--- config.mk ---
export PLATFORM = asap7
export DESIGN_NAME = ahb_decoder_mux
export DESIGN_NICKNAME = d
export VERILOG_FILES = /design/src/rtl/ahb_decoder_mux_pkg.sv /design/src/rtl/ahb_decoder_mux_default_slave.sv /design/src/rtl/ahb_decoder_mux.sv
export SDC_FILE = /design/constraint.sdc
export NUM_CORES = 1
export LEC_CHECK = 0
export ABC_AREA = 1
export BUFFER_PORTS_ARGS = -buffer_cell BUFx2_ASAP7_75t_R
export CORE_ASPECT_RATIO = 0.8
export CORE_MARGIN = 1
export CORE_UTILIZATION = 41
export CORNER = BC
export CTS_CLUSTER_SIZE = 24
export DETAILED_ROUTE_END_ITERATION = 7
export PLACE_DENSITY = 0.87
export SYNTH_ARGS = -nofsm -noshare
export SYNTH_HDL_FRONTEND = slang
export SYNTH_SLANG_ARGS = --single-unit
--- constraint.sdc ---
# times in ps, capacitances in fF
create_clock -name hclk -period 290 [get_ports hclk]
set_input_delay 58 -clock hclk [delete_from_list [all_inputs] [get_ports hclk]]
set_output_delay 58 -clock hclk [all_outputs]
set_load 1 [all_outputs]
--- src/rtl/ahb_decoder_mux_pkg.sv ---
// Shared constants and types for the AHB-Lite decoder / response mux
// and its built-in default slave.
package ahb_decoder_mux_pkg;

    localparam int ADDR_WIDTH    = 32;
    localparam int DATA_WIDTH    = 32;
    localparam int NO_OF_SLAVES  = 4;
    localparam int REGION_BITS   = 16;
    localparam int BASE_REGION   = 0;
    localparam int DEFAULT_IDX   = NO_OF_SLAVES;
    localparam int ERR_CNT_WIDTH = 16;

    typedef enum logic [1:0] {
        DS_IDLE = 2'd0,
        DS_ERR1 = 2'd1,
        DS_ERR2 = 2'd2
    } ahbDefaultSlaveState_e;

endpackage

--- src/rtl/ahb_decoder_mux_default_slave.sv ---
// Default slave: two-cycle ERROR for unmapped active transfers,
// plus a saturating count of ERROR responses issued.
module ahb_default_slave
    import ahb_decoder_mux_pkg::*;
(
    input  logic                     hclk,
    input  logic                     hreset,
    input  logic                     hready,
    input  logic                     unmapped_active,
    output logic                     ds_hready,
    output logic                     ds_hresp,
    output logic [ERR_CNT_WIDTH-1:0] err_count
);

    ahbDefaultSlaveState_e    state_q, state_d;
    logic [ERR_CNT_WIDTH-1:0] err_cnt_q, err_cnt_d;

    always_ff @(posedge hclk or posedge hreset) begin
        if (hreset) begin
            state_q   <= DS_IDLE;
            err_cnt_q <= '0;
        end else begin
            state_q   <= state_d;
            err_cnt_q <= err_cnt_d;
        end
    end

    always_comb begin
        state_d   = state_q;
        err_cnt_d = err_cnt_q;
        unique case (state_q)
            DS_IDLE: if (hready && unmapped_active) state_d = DS_ERR1;
            DS_ERR1: state_d = DS_ERR2;
            DS_ERR2: state_d = unmapped_active ? DS_ERR1 : DS_IDLE;
            default: state_d = DS_IDLE;
        endcase
        // every fresh entry to ERR1 is one ERROR response
        if (state_d == DS_ERR1 && state_q != DS_ERR1 && err_cnt_q != '1)
            err_cnt_d = err_cnt_q + ERR_CNT_WIDTH'(1);
    end

    // outputs depend on state only, keeping hready free of comb loops
    assign ds_hready = (state_q != DS_ERR1);
    assign ds_hresp  = (state_q != DS_IDLE);
    assign err_count = err_cnt_q;

endmodule

--- src/rtl/ahb_decoder_mux.sv ---
// AHB-Lite address decoder, data-phase owner register and
// slave-to-master response multiplexer with a default slave.
module ahb_decoder_mux #(
    parameter int ADDR_WIDTH   = ahb_decoder_mux_pkg::ADDR_WIDTH,
    parameter int DATA_WIDTH   = ahb_decoder_mux_pkg::DATA_WIDTH,
    parameter int NO_OF_SLAVES = ahb_decoder_mux_pkg::NO_OF_SLAVES,
    parameter int REGION_BITS  = ahb_decoder_mux_pkg::REGION_BITS,
    parameter int BASE_REGION  = ahb_decoder_mux_pkg::BASE_REGION
) (
    input  logic                             hclk,
    input  logic                             hreset,
    input  logic [ADDR_WIDTH-1:0]            haddr,
    input  logic [1:0]                       htrans,
    output logic [NO_OF_SLAVES-1:0]          hselx,
    output logic                             hready,
    input  logic [NO_OF_SLAVES-1:0]          hreadyout_s,
    input  logic [NO_OF_SLAVES-1:0]          hresp_s,
    input  logic [NO_OF_SLAVES-1:0]          hexokay_s,
    input  logic [NO_OF_SLAVES*DATA_WIDTH-1:0] hrdata_s,
    output logic [DATA_WIDTH-1:0]            hrdata,
    output logic                             hresp,
    output logic                             hexokay,
    output logic [15:0]                      decode_err_count
);

    localparam int RW    = ADDR_WIDTH - REGION_BITS;
    localparam int IDX_W = $clog2(NO_OF_SLAVES + 1);
    localparam logic [IDX_W-1:0] DEF_IDX = IDX_W'(NO_OF_SLAVES);
    localparam logic [RW-1:0]    BASE_R  = RW'(BASE_REGION);

    logic [RW-1:0]    region, offset;
    logic [IDX_W-1:0] dec_idx, owner_q, owner_d;
    logic             dp_active_q, dp_active_d;
    logic             unmapped_active;
    logic             ds_hready, ds_hresp;
    logic             unused_addr_lo;

    assign region         = haddr[ADDR_WIDTH-1:REGION_BITS];
    assign offset         = region - BASE_R;
    assign unused_addr_lo = ^haddr[REGION_BITS-1:0];

    always_comb begin
        hselx   = '0;
        dec_idx = DEF_IDX;
        for (int i = 0; i < NO_OF_SLAVES; i++) begin
            if (region >= BASE_R && offset == RW'(i)) begin
                hselx[i] = 1'b1;
                dec_idx  = IDX_W'(i);
            end
        end
    end

    assign unmapped_active = (dec_idx == DEF_IDX) && htrans[1];

    always_comb begin
        owner_d     = owner_q;
        dp_active_d = dp_active_q;
        if (hready) begin
            owner_d     = dec_idx;
            dp_active_d = htrans[1];
        end
    end

    always_ff @(posedge hclk or posedge hreset) begin
        if (hreset) begin
            owner_q     <= DEF_IDX;
            dp_active_q <= 1'b0;
        end else begin
            owner_q     <= owner_d;
            dp_active_q <= dp_active_d;
        end
    end

    // slave owners pass through even for IDLE/BUSY data phases
    always_comb begin
        hready  = 1'b1;
        hresp   = 1'b0;
        hexokay = 1'b0;
        hrdata  = '0;
        if (owner_q == DEF_IDX) begin
            if (dp_active_q) begin
                hready = ds_hready;
                hresp  = ds_hresp;
            end
        end else begin
            for (int i = 0; i < NO_OF_SLAVES; i++) begin
                if (owner_q == IDX_W'(i)) begin
                    hready  = hreadyout_s[i];
                    hresp   = hresp_s[i];
                    hexokay = hexokay_s[i];
                    hrdata  = hrdata_s[i*DATA_WIDTH +: DATA_WIDTH];
                end
            end
        end
    end

    ahb_default_slave u_def (
        .hclk            (hclk),
        .hreset          (hreset),
        .hready          (hready),
        .unmapped_active (unmapped_active),
        .ds_hready       (ds_hready),
        .ds_hresp        (ds_hresp),
        .err_count       (decode_err_count)
    );

endmodule
==> impl_metrics.yaml, run 1 <==
route:
  drt-vias-per-instance: 6.83
  m2_length_um: 391
  wl_m4_um: 168
  wl_mm: 1.18
  wire_per_inst_um: 2.14
  drcViolationCount: 0
  final_antenna_net_count: 0
  first_pass_iters: 5
  wl_m3_um: 510
  drt_iter0_markers: 110
  via_count: 3769
setup_path:
  r2r-start: "owner_q[2]"
  critPathMaxStageDelay_ps: 55
  r2r_cells: 8
  crit_path_max_fanout: 20
  criticalPathCategory: "reg -> out"
  path_common_cell: "BUFx6f"
  cp-start-kind: "register"
  end_kind: "output pin"
  worst-endpoint-arrival_ps: 224
  required_ps: 232
  reg2reg_slack_ps: 38
  cp-startpoint: "owner_q[2]"
  cp.depth: 5
  cp_slowest_cell: "DFFASRHQNx1"
  worst-path-buf-inv: 3
  crit_path_cell_trace: "BUFx6f, AND3x1, BUFx6f, AO221x1, BUFx2"
  r2r-end: "u_def.err_count[5]"
  crit_family: "buffers and inverters"
  crit_end: "hrdata[30]"
timing:
  fmax_ghz: 3.55
  drv_slew: 0
  fin_skew_ps: 3.17
  worstMarginPinSlew_ps: 138
  slew_headroom: 0.568
  finalCriticalPeriod_ps: 282
  setup_ws_ps: 8.20
  setup_violations: 0
  period_share: 0.972
  rsz0062_at_grt: "false"
  hold_violations: 0
  tns_ps: 0
clock_tree:
  cts.sinks: 22
  cts_buffer_depth: 2
  cts_tree: "done"
  htree_levels: 1
  cts_resized: 0
  cts_setup_buffers: 2
  clk_latency_ps: 36
  root_buffer: "BUFx2"
  clkSlewWorstSetupHoldPaths_ps: 28
  hold_buffers: 0
  numCtsBuffers: 3
finish:
  synthToLayoutAreaGrowth_pct: 51.9
  n_antenna_cell: 0
  final_area_um2: 52.6
  finalCoreUtilization: 0.636
  final_net_count: 669
  layout-drive-gt1-share: 0.520
job:
  cap_violations: 0
logic_synthesis:
  syn_avg_cell_area_um2: 0.132
  ys_types: 29
  synthCells: 263
  synth_area_um2: 34.6
  synth_warnings: 1
  yosys_register_bits: 22
  synth-seq-area-share: 0.241
power:
  leakage_uw: 0.0304
  powerDensity_nw_per_um2: 6290
  vdd_drop_max_mv: 2.34
  finalPower_uw: 331
outcome:
  outcome: "completed"
die:
  std_cell_rows: 30
  fp.dieW_um: 12.3
  ioPinCount: 231
  die_y_um: 10.2
  die_area_um2: 125
  core_area_um2: 82.7
  start_util: 0.419
global_routing:
  grt_pass1_wl_mm: 1.79
  grt_overflow: 0
  grt_pass1_vias: 3526
  grt_max_degree: 36
  grt_usage: 0.111
place:
  place_ws_ps: 28.9
  io_buffers: 213
  place_area_um2: 52.1
  gp_congestion: 0.585
  dp_hpwl_mm: 1.02
min_path:
  hp-class: "in -> reg"
  worst_hold_path.num_cells: 2
sequential cells by signal (all words and copies together), names as in the netlist:
signal	cells
u_def.err_count	16
u_def.state_q	2
owner_q	3
dp_active_q	1
Yosys cell counts:
master	n	area, µm²
NOR3x2	1	0.292
AND2x4	1	0.146
OAI21x1	30	3.50
INVx2	2	0.117
XNOR2x2	1	0.160
NAND3x2	1	0.292
NOR3x1	3	0.481
NAND2x1	11	0.962
XOR2x2	12	1.92
AND3x1	9	0.787
BUFx6f	2	0.292
DFFASRHQNx1	22	8.34
BUFx2	14	1.02
NAND2x2	3	0.437
AND2x2	7	0.612
AO21x1	4	0.350
BUFx3	1	0.0875
TIEHIx1	1	0.0437
NOR2x1	28	2.45
AO221x1	33	4.81
OA211x2	1	0.117
AOI21x1	6	0.700
INVx1	28	1.22
INVx3	1	0.0729
AO22x1	35	4.59
OR3x1	1	0.0875
OR4x1	1	0.102
NAND3x1	3	0.481
NOR2x2	1	0.146
through the flow:
step,std cells,hold slack (ps)
2_1_floorplan,284,42.5
3_3_place_gp,546,45.2
3_5_place_dp,546,45.7
4_1_cts,552,32.2
5_1_grt,552,31.0
6_report,552,32.7
logic make-up (layout without fill, tap and decap cells):
group           Yosys count  after routing  synth area share
buf+inv                  48            256            0.0813
flops                    22             22             0.241
simple gates             70             70             0.210
other cells               1             22           0.00126
xor+xnor                 13             13            0.0602
compound gates          109            109             0.406
how the worst min path moves through the flow:
stage / startpoint / end / slack (ps)
4_1_cts: htrans[1] / dp_active_q / 32
2_1_floorplan: u_def.state_q[0] / u_def.state_q[1] / 43
3_3_place_gp: u_def.state_q[0] / u_def.state_q[1] / 45
6_report: htrans[1] / dp_active_q / 33
3_5_place_dp: u_def.state_q[0] / u_def.state_q[1] / 46
5_1_grt: htrans[1] / dp_active_q / 31
layout make-up:
cell class | instances | area [µm²]
Tap cell | 60 | 1.75
Sequential cell | 22 | 8.34
Clock inverter | 1 | 0.0729
Inverter | 31 | 1.41
Clock buffer | 3 | 0.219
Tie cell | 22 | 0.962
Timing Repair Buffer | 221 | 16.4
Fill cell | 452 | 30.1
Multi-Input combinational cell | 192 | 23.4
worst register-to-register path, stage by stage (launching register included):
cell and delay (ps):
DFFASRHQNx1 55, NAND2x2 21, NOR2x2 31, AND2x4 30, INVx2 6, AOI21x1 13, AOI21x1 26, NAND2x2 33
OAI21x1 24
power breakdown:
part	total (µW)	switching, µW	leakage, µW	internal, µW
registers	117	17.6	0.00235	99.1
clock network	52.5	36.4	0.000179	16.1
logic	161	73.3	0.0279	88.1
layout by cell type, fill, tap and decap left out:
| cell type | instances |
|---|---|
| TIEHIx1 | 22 |
| BUFx6f | 3 |
| AO22x1 | 35 |
| OR3x1 | 1 |
| XNOR2x2 | 1 |
| NOR3x2 | 1 |
| NOR2x2 | 1 |
| AOI21x1 | 6 |
| INVx1 | 28 |
| AND3x1 | 9 |
| NAND2x1 | 11 |
| AO221x1 | 33 |
| OR4x1 | 1 |
| NAND2x2 | 3 |
| INVx3 | 2 |
| XOR2x2 | 12 |
| BUFx2 | 216 |
| NAND3x2 | 1 |
| OA211x2 | 1 |
| BUFx3 | 5 |
| INVx2 | 2 |
| NOR3x1 | 3 |
| AND2x2 | 7 |
| AND2x4 | 1 |
| NAND3x1 | 3 |
| DFFASRHQNx1 | 22 |
| AO21x1 | 4 |
| OAI21x1 | 30 |
| NOR2x1 | 28 |
layer usage:
layer / GRT usage / part of all wire / up-vias
M1: - / - / 1404
M2: 0.242 / 0.33 / 1901
M4: 0.0377 / 0.14 / 112
M3: 0.209 / 0.43 / 352
M5: 0.0564 / 0.094 / 0
M7: 0 / 0 / -
M6: 0 / 0 / 0
Note: power is estimated with default switching activity, not from simulation.
==> run 2: changes to the inputs <==
CELL_PAD_IN_SITES_DETAIL_PLACEMENT = 1   (was default)
CELL_PAD_IN_SITES_GLOBAL_PLACEMENT = 1   (was default)
CORE_UTILIZATION = 29   (was 41)
PLACE_DENSITY = 0.94   (was 0.87)
==> impl_metrics.yaml, run 2 (synthesis gave the netlist of run 1 again) <==
clock_tree:
  cts_tree: "done"
  root_buffer: "BUFx4"
  cts_buffer_depth: 2
  cts.sinks: 22
  numCtsBuffers: 3
  clkSlewWorstSetupHoldPaths_ps: 19
  clk_latency_ps: 41
  htree_levels: 1
die:
  start_util: 0.302
  die_area_um2: 167
  fp.dieW_um: 14.2
  die_y_um: 11.8
  core_area_um2: 115
  std_cell_rows: 35
  ioPinCount: 231
global_routing:
  use_m3: 0.181
  grt_overflow: 0
  m2_usage: 0.189
  grt_pass1_vias: 3775
  grt_max_degree: 35
  grt_usage: 0.0910
  grtUsagem4: 0.0368
  grt_busiest_layer: "M2"
  grt_pass1_wl_mm: 1.96
finish:
  finalCoreUtilization: 0.462
  nFillCells: 854
  mostFrequentLayoutCells: "213 x BUFx2, 35 x AO22x1, 33 x AO221x1"
  n_antenna_cell: 0
  largest_reg_flops: 16
  layout-drive-gt1-share: 0.519
  multi_input_area_um2: 23.5
  synthToLayoutAreaGrowth_pct: 53.1
  register_area_um2: 8.34
  layout.cells.most_common: "BUFx2"
  final_net_count: 670
power:
  power_frac_seq: 0.337
  p_comb_frac: 0.471
  p_sw_uw: 132
  clkPwrFrac: 0.191
  vdd_drop_max_mv: 2.02
  internal-power_uw: 214
  leakage_uw: 0.0305
  powerDensity_nw_per_um2: 6530
  p_sw_frac: 0.382
setup_path:
  r2r_cells: 8
  required_ps: 232
  cp_slowest_cell: "DFFASRHQNx1"
  crit_end: "hrdata[22]"
  reg2reg_slack_ps: 47
  cp-start-kind: "register"
  crit_path_max_fanout: 34
  r2r-end: "u_def.err_count[2]"
  r2r-start: "u_def.err_count[0]"
  criticalPathCategory: "reg -> out"
  end_kind: "output pin"
  critPathMaxStageDelay_ps: 53
  cp-startpoint: "owner_q[1]"
  crit_path_cell_trace: "NAND2x2, NOR2x1, BUFx4f, AO22x1, AO221x1, BUFx2"
  worst-endpoint-arrival_ps: 224
route:
  drcViolationCount: 0
  via_count: 3788
  wl_mm: 1.31
  first_pass_iters: 4
  final_antenna_net_count: 0
  wire_per_inst_um: 2.33
  drt_iter0_markers: 166
  drt-vias-per-instance: 6.73
timing:
  setup_violations: 0
  finalCriticalPeriod_ps: 282
  setup_ws_ps: 7.89
  fin_skew_ps: 3.41
  drv_slew: 0
  fmax_ghz: 3.54
  hold_violations: 0
  rsz0062_at_grt: "false"
  tns_ps: 0
  worstMarginPinSlew_ps: 143
  slew_headroom: 0.552
  period_share: 0.973
place:
  io_buffers: 213
  gp_congestion: 0.635
  place_ws_ps: 25.6
  dp_hpwl_mm: 1.09
job:
  cap_violations: 0
outcome:
  outcome: "completed"
min_path:
  hp-class: "in -> reg"
==> run 2: cell count changes in the layout (fill, tap and decap cells not counted) <==
| cell | previous run | this run |
|---|---|---|
| BUFx2 | 216 | 213 |
| BUFx4 | 0 | 3 |
| BUFx4f | 0 | 2 |
| BUFx6f | 3 | 1 |
| NOR2x1 | 28 | 29 |
==> run 2: repair_timing <==
action | 4_1_cts | 5_1_grt
resized for setup | 0 | 2
pin swaps | 1 | 1
cloned | 1 | 0
setup buffers | 2 | 1
setup endpoints to repair | 35 | 6
hold buffers | 0 | 0
==> run 2: per-layer routing <==
metal | vias to the layer above | wire length, µm
M4 | 97 | 193
M2 | 1929 | 445
M3 | 355 | 578
M5 | 0 | 95
M1 | 1407 | -
M6 | 0 | 0
M7 | - | 0
==> run 2: power by group through the flow <==
stage | logic (µW) | registers, µW | clock network [µW]
finish | 163 | 117 | 66.1
floorplan | 92.1 | 117 | 0
global placement | 160 | 118 | 0
global route | 171 | 118 | 69.9
detailed placement | 163 | 119 | 0
CTS | 164 | 117 | 66.7
==> run 2: worst max-delay path, delay by kind of cell, from the launching register on <==
kind,cells,cell delay (ps)
and+or+nand+nor,2,34
buffers and inverters,2,37
DFF,1,53
AOI/OAI and AO/OA,2,51
==> run 2: worst min-delay path by stage <==
stage,from,endpoint,slack [ps],cells after the start
5_1_grt,htrans[1],dp_active_q,31,2
3_3_place_gp,u_def.state_q[0],u_def.state_q[1],44,1
2_1_floorplan,u_def.state_q[0],u_def.state_q[1],43,1
3_5_place_dp,u_def.state_q[0],u_def.state_q[1],45,1
6_report,htrans[1],dp_active_q,31,2
4_1_cts,htrans[1],dp_active_q,31,2
==> run 2: per-stage QoR <==
step,power (µW),instance area [µm²],hold WS (ps),cells
final,346,53.0,31.3,563
after global routing,359,53.0,30.9,563
after CTS,347,52.9,30.7,562
after detailed placement,283,52.2,45.3,555
after global placement,278,52.2,44.3,555
after floorplan,209,35.5,42.5,284
==> run 2: layout make-up <==
cell class                 instances  share of cell area
sequential                        22               0.157
inverter                          31              0.0267
clock inverter                     1             0.00138
multi-input combinational        193               0.444
tap                               70              0.0385
clock buffer                       3             0.00578
tie                               22              0.0182
timing repair buffer             221               0.308
==> run 3: changes to the inputs <==
--- a/constraint.sdc
+++ b/constraint.sdc
@@ -4,2 +4,2 @@
 set_output_delay 58 -clock hclk [all_outputs]
-set_load 1 [all_outputs]
+set_load 5 [all_outputs]
==> impl_metrics.yaml, run 3 (synthesis gave the netlist of run 1 again) <==
finish:
  final_net_count: 677
  layout-drive-gt1-share: 0.536
  stdcell_count: 570
  layout.cells.most_common: "BUFx2"
  mostFrequentLayoutCells: "213 x BUFx2, 33 x AO221x1, 32 x AO22x1"
  n_antenna_cell: 0
  synthToLayoutAreaGrowth_pct: 55.7
  largest_reg_flops: 16
  finalCoreUtilization: 0.470
die:
  fp.dieW_um: 14.2
  die_y_um: 11.8
  die_area_um2: 167
  std_cell_rows: 35
  core_area_um2: 115
  start_util: 0.302
  ioPinCount: 231
setup_path:
  crit_family: "buffers and inverters"
  worst-path-buf-inv: 4
  critPathMaxStageDelay_ps: 54
  r2r_cells: 8
  crit_path_max_fanout: 20
  reg2reg_slack_ps: 42
  end_kind: "output pin"
  crit_path_cell_trace: "BUFx3, INVx1, AND3x2, BUFx4f, AO221x1, BUFx2"
  cp-start-kind: "register"
  r2r-start: "u_def.err_count[0]"
  cp_slowest_cell: "DFFASRHQNx1"
  r2r-end: "u_def.err_count[6]"
  required_ps: 232
  cp-startpoint: "owner_q[1]"
  criticalPathCategory: "reg -> out"
  worst-endpoint-arrival_ps: 226
place:
  gp_congestion: 0.653
  dp.cells: 557
  io_buffers: 213
  dp_hpwl_mm: 1.10
timing:
  fmax_ghz: 3.53
  fin_skew_ps: 2.06
  finalCriticalPeriod_ps: 284
  setup_violations: 0
  worstMarginPinSlew_ps: 144
  period_share: 0.978
  drv_slew: 0
  slew_headroom: 0.551
  hold_violations: 0
power:
  vdd_drop_max_mv: 2.63
  leakage_uw: 0.0318
  powerDensity_nw_per_um2: 6990
clock_tree:
  root_buffer: "BUFx4"
  clk_latency_ps: 40
  hold_buffers: 0
  cts_buffer_depth: 2
  cts.sinks: 22
  htree_levels: 1
  clkSlewWorstSetupHoldPaths_ps: 18
  numCtsBuffers: 3
  cts_tree: "done"
global_routing:
  grt_max_degree: 35
  grt_pass1_wl_mm: 1.97
  grt_pass1_vias: 3744
  grt_overflow: 0
  grt_usage: 0.0915
route:
  first_pass_iters: 4
  wire_per_inst_um: 2.33
  drt_iter0_markers: 171
  via_count: 3814
  wl_mm: 1.33
  drcViolationCount: 0
  drt-vias-per-instance: 6.69
  final_antenna_net_count: 0
outcome:
  outcome: "completed"
min_path:
  worst_hold_path.num_cells: 2
  hold_end: "dp_active_q"
  hp-class: "in -> reg"
  hp-start: "htrans[1]"
job:
  cap_violations: 0
run 3: cell count changes in the layout (fill, tap and decap cells not counted), moves of 2 or more:
| cell | change |
|---|---|
| AO22x1 | -3 |
| AO22x2 | +3 |
| BUFx6f | +2 |
| BUFx3 | +6 |
run 3: routing by layer:
| metal | global-route usage | vias to the layer above | part of all wire | wire (µm) |
|---|---|---|---|---|
| M6 | 0 | 0 | 0 | 0 |
| M5 | 0.0296 | 0 | 0.059 | 79 |
| M4 | 0.0368 | 95 | 0.15 | 196 |
| M3 | 0.189 | 311 | 0.46 | 606 |
| M1 | - | 1421 | - | - |
| M2 | 0.191 | 1987 | 0.34 | 447 |
| M7 | 0 | - | 0 | 0 |
run 3: worst max path at each step:
stage | endpoint | slack (ps) | depth (start not counted)
2_1_floorplan | hrdata[10] | 61 | 5
3_3_place_gp | u_def.err_count[6] | 28 | 8
3_5_place_dp | u_def.err_count[6] | 20 | 8
4_1_cts | hrdata[28] | 0.1 | 6
5_1_grt | hrdata[28] | -1 | 6
6_report | hrdata[28] | 6 | 6
run 3: final cells by class:
class,instances,area (µm²)
Multi-Input combinational cell,193,23.6
Inverter,31,1.41
Sequential cell,22,8.34
Clock buffer,4,0.481
Tie cell,22,0.962
Fill cell,848,60.9
Timing Repair Buffer,228,17.0
Tap cell,70,2.04
run 3: report_power, final:
part | switching [µW] | leakage (µW) | internal, µW
registers | 17.1 | 0.00235 | 99.3
logic | 95.7 | 0.0291 | 88.6
clock network | 35.9 | 0.000381 | 40.4
run 3: what timing repair did:
action	4_1_cts	5_1_grt
pin swaps	1	2
setup buffers	4	4
cloned	1	0
endpoints found under the setup margin	35	35
resized for setup	1	11
run 3: stage by stage:
stage | setup WS (ps) | instance area [µm²] | setup TNS (ps) | power, µW | hold slack, ps
finish | 6.37 | 53.9 | 0 | 377 | 31.1
floorplan | 60.9 | 35.5 | 0 | 230 | 42.5
detailed placement | 20.5 | 52.3 | 0 | 304 | 46.1
global route | -1.49 | 53.9 | -7.28 | 391 | 30.3
global placement | 28.0 | 52.3 | 0 | 300 | 44.1
CTS | 0.132 | 53.3 | 0 | 380 | 31.3
run 3: worst reg2reg max path, stage delays in order (launching register included):
cell	delay, ps
DFFASRHQNx1	59
NOR2x1	25
NAND2x2	17
NOR2x1	21
NAND3x2	22
NOR2x1	21
NAND2x1	20
NAND2x2	25
OAI21x1	25
